$ cat src/rtl/soc_reset_sequencer_pkg.sv
// gr5_reset_pkg: shared types and constants for the SoC reset sequencer.
//   state_t    : sequencer FSM states
//   CAUSE_*    : bit positions inside the one-hot reset-cause vector
//   cause_bit(): builds a one-hot cause vector from a bit position
package gr5_reset_pkg;

   typedef enum logic [2:0] {
      WAIT_LOCK,
      STRETCH,
      PERIPH,
      RUN,
      BTN_HOLD
   } state_t;

   localparam int CAUSE_RST  = 0;
   localparam int CAUSE_LOCK = 1;
   localparam int CAUSE_BTN  = 2;
   localparam int CAUSE_WDT  = 3;

   function automatic logic [3:0] cause_bit(input int idx);
      return 4'(1) << idx;
   endfunction

endpackage

$ cat src/rtl/soc_reset_sequencer_sync_debounce.sv
// sync_debounce: 2-FF synchronizer followed by a level debouncer.
// The accepted level only follows the synchronized input after it has
// differed from the accepted level for DEBOUNCE_CYCLES consecutive cycles;
// any return to the accepted level restarts the count.
// Ports:
//   clk      in   clock
//   rst      in   asynchronous active-high reset (all flops to 0)
//   i_async  in   asynchronous raw input
//   o_level  out  debounced, synchronous level
module sync_debounce
   import gr5_reset_pkg::*;
#(
   parameter int DEBOUNCE_CYCLES = 1_200_000
) (
   input  logic clk,
   input  logic rst,
   input  logic i_async,
   output logic o_level
);

   localparam int CNT_W = (DEBOUNCE_CYCLES > 1) ? $clog2(DEBOUNCE_CYCLES) : 1;
   localparam logic [CNT_W-1:0] TERM = CNT_W'(DEBOUNCE_CYCLES - 1);

   logic             r_meta;
   logic             r_sync;
   logic             r_level;
   logic [CNT_W-1:0] r_cnt;

   always_ff @(posedge clk or posedge rst) begin
      if (rst) begin
         r_meta  <= 1'b0;
         r_sync  <= 1'b0;
         r_level <= 1'b0;
         r_cnt   <= '0;
      end else begin
         r_meta <= i_async;
         r_sync <= r_meta;
         if (r_sync == r_level) begin
            r_cnt <= '0;
         end else if (r_cnt == TERM) begin
            r_level <= r_sync;
            r_cnt   <= '0;
         end else begin
            r_cnt <= r_cnt + 1'b1;
         end
      end
   end

   assign o_level = r_level;

endmodule

$ cat src/rtl/soc_reset_sequencer.sv
// soc_reset_sequencer: releases peripheral then core reset after the clock
// wizard locks, and re-enters reset on lock loss, a debounced button press,
// or (optionally) a watchdog timeout. Records the cause of the last reset.
// Optional feature macro: GR5_RSTSEQ_WATCHDOG_EN (watchdog timeout reset).
// Ports:
//   clk             in   system clock
//   rst             in   asynchronous active-high reset
//   pll_locked_i    in   clock wizard locked (asynchronous)
//   button_i        in   soft-reset push button (asynchronous, active-high)
//   wdt_kick_i      in   watchdog kick pulse (used only with the watchdog)
//   cause_clr_i     in   clears cause_o while in RUN
//   periph_rst_n_o  out  peripheral reset, active-low
//   core_rst_n_o    out  CPU core/cache reset, active-low
//   ready_o         out  high only in RUN
//   cause_o         out  one-hot last reset cause {wdt, btn, lock, rst}
module soc_reset_sequencer
   import gr5_reset_pkg::*;
#(
   parameter int CLOCK_FREQ            = 120_000_000,
   parameter int STRETCH_CYCLES        = 1024,
   parameter int PERIPH_TO_CORE_CYCLES = 16,
   parameter int DEBOUNCE_CYCLES       = 1_200_000,
   parameter int WDT_CYCLES            = 120_000_000
) (
   input  logic       clk,
   input  logic       rst,
   input  logic       pll_locked_i,
   input  logic       button_i,
   input  logic       wdt_kick_i,
   input  logic       cause_clr_i,
   output logic       periph_rst_n_o,
   output logic       core_rst_n_o,
   output logic       ready_o,
   output logic [3:0] cause_o
);

   localparam int SEQ_MAX = (STRETCH_CYCLES > PERIPH_TO_CORE_CYCLES) ?
                            STRETCH_CYCLES : PERIPH_TO_CORE_CYCLES;
   localparam int CNT_W   = (SEQ_MAX > 1) ? $clog2(SEQ_MAX) : 1;
   localparam logic [CNT_W-1:0] STRETCH_TERM = CNT_W'(STRETCH_CYCLES - 1);
   localparam logic [CNT_W-1:0] PERIPH_TERM  = CNT_W'(PERIPH_TO_CORE_CYCLES - 1);

   state_t           r_state;
   state_t           w_state_nxt;
   logic [CNT_W-1:0] r_cnt;
   logic [CNT_W-1:0] w_cnt_nxt;
   logic [3:0]       r_cause;
   logic [3:0]       w_cause_nxt;
   logic             r_periph_rst_n;
   logic             r_core_rst_n;
   logic             r_ready;
   logic             w_periph_nxt;
   logic             w_core_nxt;
   logic             w_ready_nxt;
   logic             r_lock_meta;
   logic             r_lock_sync;
   logic             w_btn_db;
   logic             r_btn_db_q;
   logic             w_btn_rise;
   logic             w_wdt_fire;
   logic             w_unused;

   // Lock needs no debounce, only a plain 2-FF synchronizer.
   always_ff @(posedge clk or posedge rst) begin
      if (rst) begin
         r_lock_meta <= 1'b0;
         r_lock_sync <= 1'b0;
      end else begin
         r_lock_meta <= pll_locked_i;
         r_lock_sync <= r_lock_meta;
      end
   end

   sync_debounce #(
      .DEBOUNCE_CYCLES (DEBOUNCE_CYCLES)
   ) u_btn_db (
      .clk     (clk),
      .rst     (rst),
      .i_async (button_i),
      .o_level (w_btn_db)
   );

   // Only a fresh 0->1 edge counts, so a button already held when RUN is
   // entered does not immediately reset the SoC again.
   assign w_btn_rise = w_btn_db & ~r_btn_db_q;

`ifdef GR5_RSTSEQ_WATCHDOG_EN
   localparam int WDT_W = (WDT_CYCLES > 1) ? $clog2(WDT_CYCLES) : 1;
   localparam logic [WDT_W-1:0] WDT_TERM = WDT_W'(WDT_CYCLES - 1);

   logic [WDT_W-1:0] r_wdt_cnt;

   always_ff @(posedge clk or posedge rst) begin
      if (rst) begin
         r_wdt_cnt <= '0;
      end else if ((r_state != RUN) || wdt_kick_i) begin
         r_wdt_cnt <= '0;
      end else begin
         r_wdt_cnt <= r_wdt_cnt + 1'b1;
      end
   end

   // A kick on the terminal cycle rescues the SoC.
   assign w_wdt_fire = (r_state == RUN) && !wdt_kick_i && (r_wdt_cnt == WDT_TERM);
   assign w_unused   = &{1'b0, CLOCK_FREQ[0]};
`else
   assign w_wdt_fire = 1'b0;
   assign w_unused   = &{1'b0, CLOCK_FREQ[0], WDT_CYCLES[0], wdt_kick_i};
`endif

   // State register; outputs are registered alongside the state.
   always_ff @(posedge clk or posedge rst) begin
      if (rst) begin
         r_state        <= WAIT_LOCK;
         r_cnt          <= '0;
         r_cause        <= cause_bit(CAUSE_RST);
         r_periph_rst_n <= 1'b0;
         r_core_rst_n   <= 1'b0;
         r_ready        <= 1'b0;
         r_btn_db_q     <= 1'b0;
      end else begin
         r_state        <= w_state_nxt;
         r_cnt          <= w_cnt_nxt;
         r_cause        <= w_cause_nxt;
         r_periph_rst_n <= w_periph_nxt;
         r_core_rst_n   <= w_core_nxt;
         r_ready        <= w_ready_nxt;
         r_btn_db_q     <= w_btn_db;
      end
   end

   // Next-state logic.
   always_comb begin
      w_state_nxt = r_state;
      w_cnt_nxt   = r_cnt;
      w_cause_nxt = r_cause;
      case (r_state)
         WAIT_LOCK: begin
            if (r_lock_sync) begin
               w_state_nxt = STRETCH;
               w_cnt_nxt   = '0;
            end
         end
         STRETCH: begin
            if (!r_lock_sync) begin
               w_state_nxt = WAIT_LOCK;
               w_cause_nxt = cause_bit(CAUSE_LOCK);
            end else if (r_cnt == STRETCH_TERM) begin
               w_state_nxt = PERIPH;
               w_cnt_nxt   = '0;
            end else begin
               w_cnt_nxt = r_cnt + 1'b1;
            end
         end
         PERIPH: begin
            if (!r_lock_sync) begin
               w_state_nxt = WAIT_LOCK;
               w_cause_nxt = cause_bit(CAUSE_LOCK);
            end else if (r_cnt == PERIPH_TERM) begin
               w_state_nxt = RUN;
               w_cnt_nxt   = '0;
            end else begin
               w_cnt_nxt = r_cnt + 1'b1;
            end
         end
         RUN: begin
            // Exit priority: lock loss, then watchdog, then button.
            if (!r_lock_sync) begin
               w_state_nxt = WAIT_LOCK;
               w_cause_nxt = cause_bit(CAUSE_LOCK);
            end else if (w_wdt_fire) begin
               w_state_nxt = WAIT_LOCK;
               w_cause_nxt = cause_bit(CAUSE_WDT);
            end else if (w_btn_rise) begin
               w_state_nxt = BTN_HOLD;
               w_cause_nxt = cause_bit(CAUSE_BTN);
            end else if (cause_clr_i) begin
               w_cause_nxt = 4'b0000;
            end
         end
         BTN_HOLD: begin
            // Lock loss is deliberately ignored while the button is held.
            if (!w_btn_db) begin
               w_state_nxt = WAIT_LOCK;
            end
         end
         default: begin
            w_state_nxt = WAIT_LOCK;
         end
      endcase
   end

   // Output decode from the next state so outputs change on the state edge.
   always_comb begin
      w_periph_nxt = (w_state_nxt == PERIPH) || (w_state_nxt == RUN);
      w_core_nxt   = (w_state_nxt == RUN);
      w_ready_nxt  = (w_state_nxt == RUN);
   end

   assign periph_rst_n_o = r_periph_rst_n;
   assign core_rst_n_o   = r_core_rst_n;
   assign ready_o        = r_ready;
   assign cause_o        = r_cause;

endmodule

$ cat config.mk
export PLATFORM = ihp-sg13g2
export DESIGN_NAME = soc_reset_sequencer
export DESIGN_NICKNAME = d
export VERILOG_FILES = /design/src/rtl/soc_reset_sequencer_pkg.sv /design/src/rtl/soc_reset_sequencer_sync_debounce.sv /design/src/rtl/soc_reset_sequencer.sv
export SDC_FILE = /design/constraint.sdc
export NUM_CORES = 1
export LEC_CHECK = 0
export ABC_AREA = 1
export BUFFER_PORTS_ARGS = -buffer_cell sg13g2_buf_2
export CORE_UTILIZATION = 25
export DETAILED_ROUTE_END_ITERATION = 8
export PLACE_DENSITY_LB_ADDON = 0.08
export SYNTH_ARGS = -nofsm -noshare
export SYNTH_HDL_FRONTEND = slang
export SYNTH_SLANG_ARGS = --single-unit
$ cat constraint.sdc
create_clock -name clk -period 4.11 [get_ports clk]
set_input_delay 0.2055 -clock clk [delete_from_list [all_inputs] [get_ports clk]]
set_output_delay 0.2055 -clock clk [all_outputs]
set_load 0.1 [all_outputs]
==> metrics.yaml, run 1 <==
status: "finished clean"
hold_violations: 0
worstPathRequired_ns: 4.22
max_clock_freq_mhz: 653
nWellTaps: 0
synthCells: 225
reg2reg_slack_ns: 2.58
ant_nets: 0
num_antenna_cells: 0
total_power_mw: 0.845
yosys.area.top_type_share: 0.593
hold_path.startpoint: "button_i"
yosys.area.top_type: "dfrbpq_1"
r2r_end: "u_btn_db.r_cnt[20]"
reg2regPathDepth: 9
path_common_cell: "nor3_2"
grt_antenna_before_repair: 0
fin_setup_tns_ns: 0
viasPerCell: 5.75
drv_fanout: 0
root_buffer: "buf_4"
ys.flop_type: "dfrbpq_1"
slew_viol_final: 0
avgRoutedWirePerCell_um: 21.6
cts_tree: "built"
tightest_slew_ns: 0.350
drive_above_1_share: 0.111
end_kind: "register"
clk_latency_ns: 0.23
port_buffers: 10
slowest_delay_ns: 0.25
arrival_ns: 1.65
place_congestion: 0.449
rsz0062_at_grt: "no"
drtIter0Drc: 64
ys_ff_latch: 44
period_share: 0.373
metal2_length_um: 2850
crit_chain: "inv_8 > nor3_2 > nand3_1 > nor3_2 > nand3_1 > nor3_2 > nand2_2 > nand2b_2 > nor2b_2"
whs_path_depth: 1
final_nets: 256
yosys-top-cells-area: "dfrbpq_1, nor3_1, nor2_1"
hold_slack_ns: 0.0582
wl_metal3_um: 2600
syn_nets: 231
syn2layout_area_growth_pct: 7.49
synth_area_per_cell_um2: 16.2
design.core.area_um2: 14100
hold_buffers: 0
die_w_um: 156
synth_common_cells: "dfrbpq_1, inv_1, nor2_1"
leakage_nw: 641
wl_um: 5450
yosysWarnings: 1
cts_sinks: 44
fin_crit_ns: 1.53
vias: 1448
critPathKind: "register to register"
synthDistinctLibCells: 25
ios: 13
min_to: "u_btn_db.r_meta"
firstDrtPassIters: 3
synth_area_um2: 3630
cts_setup_buffers: 0
clkTransAtPathRegs_ns: 0.05
die_area_um2: 24200
finalSetupViolations: 0
clk_path_buf_depth: 2
p_per_area_nw_per_um2: 216
grt_first_pass_wirelength_um: 9400
overflow: 0
cts_resized: 0
route.metal4.wl_um: 6
row_count: 31
grt_max_degree: 9
finalClockSkew_ns: 0.00801
dp_hpwl_um: 4050
drc: 0
hp-class: "input port to register"
grt_usage: 0.0354
synth_most_common_cell: "dfrbpq_1"
worst_setup_path_start_kind: "register"
path_max_fanout: 5
cts_buffers: 9
die_h_um: 156
drv_cap: 0
relSlewSlack: 0.860
grt_pass1_vias: 1570
r2r-start: "u_btn_db.r_cnt[3]"
ctsHtreeMaxLevel: 3
ys_seq_area_frac: 0.593
ir_drop_mv: 1.87
start_util: 0.258
cp_slowest_cell: "dfrbpq_1"
metal layers:
metal | share of wire | track usage
Metal5 | 0 | 0
Metal4 | 0.0011 | 0
Metal3 | 0.48 | 0.0628
Metal2 | 0.52 | 0.0804
worst max-delay path, delay by kind of cell, from the launching register on:
kind | cells | cell delay [ns]
flip-flops | 1 | 0.25
buffers and inverters | 1 | 0.04
AND/OR/NAND/NOR | 8 | 1.15
logic make-up (layout without fill, tap and decap cells):
kind of cell	after synthesis	count (layout)	synth area share
compound gates	18	18	0.0449
simple gates	117	117	0.281
mux	1	1	0.00499
flops	44	44	0.593
other cells	1	1	0.00200
xor+xnor	1	1	0.00399
buf+inv	43	70	0.0699
through the flow:
stage / setup WS (ns) / cells / utilization / area, um2
2_1_floorplan: 2.64 / 225 / - / 3630
3_3_place_gp: 2.52 / 239 / 0.267 / 3750
3_5_place_dp: 2.53 / 239 / 0.267 / 3750
4_1_cts: 2.52 / 252 / 0.278 / 3910
5_1_grt: 2.24 / 252 / 0.278 / 3910
6_report: 2.58 / 252 / 0.278 / 3910
layout make-up:
class                      instances  area (um2)
clock inverter                     4        21.8
timing repair buffer              17         142
fill                             982       10200
sequential                        44        2160
clock buffer                       9         131
tie                                1        7.26
inverter                          40         232
multi-input combinational        137        1220
power breakdown:
group | internal (mW) | switching (mW) | total, mW
sequential | 0.602 | 0.00818 | 0.610
combinational | 0.0137 | 0.0352 | 0.0490
clock | 0.0835 | 0.102 | 0.186
worst max-delay path by stage:
stage	start	endpoint	depth (start not counted)
floorplan	periph_rst_n_o	ready_o	10
global placement	u_btn_db.r_cnt[0]	u_btn_db.r_cnt[18]	8
detailed placement	u_btn_db.r_cnt[3]	u_btn_db.r_cnt[18]	8
CTS	u_btn_db.r_cnt[3]	u_btn_db.r_cnt[18]	8
global route	u_btn_db.r_cnt[0]	u_btn_db.r_cnt[18]	8
finish	u_btn_db.r_cnt[3]	u_btn_db.r_cnt[20]	9
state kept, by name, indices dropped and copies added (netlist names):
| signal | flops |
|---|---|
| periph_rst_n_o | 1 |
| r_btn_db_q | 1 |
| u_btn_db.r_meta | 1 |
| r_lock_sync | 1 |
| u_btn_db.r_sync | 1 |
| cause_o | 3 |
| r_lock_meta | 1 |
| u_btn_db.r_cnt | 21 |
| ready_o | 1 |
| r_state | 2 |
| r_cnt | 10 |
| u_btn_db.o_level | 1 |
cell usage in the layout, fill, tap and decap left out, types with 2 or more instances in the layout:
cell type	Yosys	routed
dfrbpq_1	44	44
inv_1	38	42
nor2_1	34	34
nor3_1	29	29
nand2_1	18	18
o21ai_1	10	10
buf_2	0	10
nand3_1	9	9
buf_4	0	9
a21oi_1	8	8
nor2b_1	7	7
buf_1	3	7
nand4_1	4	4
nor3_2	3	3
nand2b_1	3	3
nand2_2	2	2
and2_1	2	2
nand3b_1	2	2
Power figures use the tool's default switching activity.
==> inputs of run 2 (changes only) <==
- ABC_AREA: 1 -> 0
- clock period: 4.11 -> 1.5 ns (I/O delays scaled with it)
==> run 2 against run 1 <==
- sequential power increased to 2.6 times the previous value
- highest routed layer unchanged
- critical path type unchanged
- critical path depth down 4
- final area up 16%
- register-to-register slack worse by 2.3 ns
- clock-buffer cell count unchanged
==> metrics.yaml, run 2 <==
regArea_um2: 2160  # unchanged
place_congestion: 0.455  # +1.3%
synth_common_cells: "dfrbpq_1, o21ai_1, a21oi_1"
design.core.area_um2: 16100  # +15%
grt_max_degree: 9  # unchanged
firstDrtPassIters: 4  # +1
synth_area_per_cell_um2: 16.7  # +3.3%
end_kind: "register"
multi_input_area_um2: 1820  # +49%
leakage_nw: 735  # +15%
whs_path_depth: 4  # +3
hp-class: "input port to register"
fin_area_um2: 4520  # +16%
reg2reg_slack_ns: 0.23  # -2.35 ns
cts_buffers: 9  # unchanged
vias: 1849  # +28%
nFillCells: 1115  # +14%
relSlewSlack: 0.857  # -0.00328
finalClockSkew_ns: 0.0109  # +0.00289 ns
yosysWarnings: 1  # unchanged
ys_ff_latch: 44  # unchanged
largest-register: "u_btn_db.r_cnt"
critPathKind: "register to register"
avgRoutedWirePerCell_um: 26.3  # +22%
ir_drop_mv: 6.15  # +230%
layout_commonest_cell: "dfrbpq_1"
fin_crit_ns: 1.27  # -0.262 ns
wl_um: 7500  # +38%
ys.flop_type: "dfrbpq_1"
synth_area_um2: 4190  # +15%
grt_antenna_before_repair: 0  # unchanged
arrival_ns: 1.39  # -0.26 ns
hold_violations: 0  # unchanged
cts_resized: 0  # unchanged
synth_most_common_cell: "dfrbpq_1"
nWellTaps: 0  # unchanged
min_to: "cause_o[1]"
crit_path_start: "u_btn_db.r_cnt[0]"
rsz0062_at_grt: "no"
ctsHtreeMaxLevel: 3  # unchanged
reg2regPathDepth: 5  # -4
tightest_slew_ns: 0.359  # +0.00823 ns
die_w_um: 164  # +5.7%
grt_usage: 0.0416  # +0.00623
clkTransAtPathRegs_ns: 0.05  # about the same
root_buffer: "buf_4"
slowest_delay_ns: 0.31  # +0.06 ns
cts_sinks: 44  # unchanged
synthDistinctLibCells: 31  # +24%
r2r_end: "u_btn_db.r_cnt[8]"
die_area_um2: 27000  # +12%
period_share: 0.846  # +0.474
row_count: 33  # +6.5%
dp_hpwl_um: 5540  # +37%
fin_setup_tns_ns: 0  # unchanged
clk_path_buf_depth: 2  # unchanged
grt_pass1_vias: 2032  # +29%
die_h_um: 164  # +5.7%
cts_setup_buffers: 0  # unchanged
clk_latency_ns: 0.24  # about the same
largest_register_ffs: 21  # unchanged
port_buffers: 10  # unchanged
drive_above_1_share: 0.0877  # -0.0234
num_antenna_cells: 0  # unchanged
p_per_area_nw_per_um2: 488  # +130%
drv_fanout: 0  # unchanged
yosys-top-cells-area: "dfrbpq_1, o21ai_1, a21oi_1"
crit_chain: "and4_1 > nand3_1 > nor4_2 > buf_2 > nor3_1"
start_util: 0.260  # +0.00166
worst_setup_path_start_kind: "register"
drv_cap: 0  # unchanged
finalSetupViolations: 0  # unchanged
grt_first_pass_wirelength_um: 12400  # +32%
yosys.area.top_type_share: 0.515  # -0.0786
final_nets: 289  # +13%
cts_tree: "built"
drc: 0  # unchanged
drtIter0Drc: 106  # +66%
ios: 13  # unchanged
overflow: 0  # unchanged
yosys.area.top_type: "dfrbpq_1"
ys_seq_area_frac: 0.515  # -0.0786
path_buf_inv: 1  # unchanged
max_clock_freq_mhz: 788  # +21%
cp_slowest_cell: "nor4_2"
path_delay_family: "simple AND/OR/NAND/NOR gates"
ant_nets: 0  # unchanged
place_area_um2: 4330  # +15%
r2r-start: "u_btn_db.r_cnt[0]"
viasPerCell: 6.49  # +13%
worstPathRequired_ns: 1.62  # -2.60 ns
path_max_fanout: 6  # +1
slew_viol_final: 0  # unchanged
syn2layout_area_growth_pct: 7.88
final_cell_mix: "dfrbpq_1, buf_1, o21ai_1"
syn_nets: 257  # +11%
hold_path.startpoint: "cause_clr_i"
status: "finished clean"
synthCells: 251  # +12%
run 2: area by class of cell:
type	instances	share of cell area
repair buffers	37	0.0690
clock buffers	9	0.0289
inverters	14	0.0169
flip-flops and latches	44	0.477
multi-input cells	176	0.402
clock inverters	4	0.00482
tie cells	1	0.00161
run 2: kinds of logic (layout without fill, tap and decap cells):
group                  Yosys count  in the layout  share of synthesized area
other                            1              1                    0.00173
AO/OA/AOI/OAI                   51             51                      0.123
multiplexers                     2              2                    0.00866
AND/OR/NAND/NOR                110            110                      0.256
XOR/XNOR                        13             13                     0.0450
buffers and inverters           30             64                     0.0502
flip-flops                      44             44                      0.515
run 2: where the power goes:
part	internal, mW	total (mW)	switching [mW]
sequential	1.60	1.61	0.0130
clock	0.229	0.513	0.283
combinational	0.0284	0.0847	0.0563
run 2: stage by stage:
stage	std cells	utilization	setup WS [ns]	hold slack (ns)	power (mW)
final	285	0.281	0.231	0.150	2.21
after detailed placement	270	0.269	0.206	0.167	1.71
after global placement	270	0.269	0.246	0.167	1.72
after CTS	285	0.281	0.204	0.137	2.24
after global routing	285	0.281	0.111	0.146	2.29
after floorplan	251	-	0.288	0.107	1.69
run 2: worst min-delay path: cells and delay by family:
family | cells | cell delay, ns
simple gates | 2 | 0.14
compound gates | 1 | 0.08
buf+inv | 1 | 0.06
run 2: timing repair:
| item | CTS | global route |
|---|---|---|
| hold endpoints to repair | 2 | 0 |
| endpoints found under the setup margin | 0 | 0 |
| hold buffers | 2 | 0 |
run 2: worst max-delay path by stage:
stage | endpoint | slack (ns) | cells after the start
after global placement | u_btn_db.r_cnt[20] | 0.25 | 5
after global routing | u_btn_db.r_cnt[20] | 0.11 | 5
final | u_btn_db.r_cnt[8] | 0.23 | 5
after floorplan | periph_rst_n_o | 0.29 | 5
after detailed placement | u_btn_db.r_cnt[11] | 0.21 | 5
after CTS | u_btn_db.r_cnt[8] | 0.20 | 5
run 2: layer usage:
layer   global-route usage  wire length, um  vias up
Metal1                   -                -      991
Metal2              0.0945             3720      849
Metal3              0.0737             3730        9
Metal4                   0               44        0
Metal5                   0                0        -
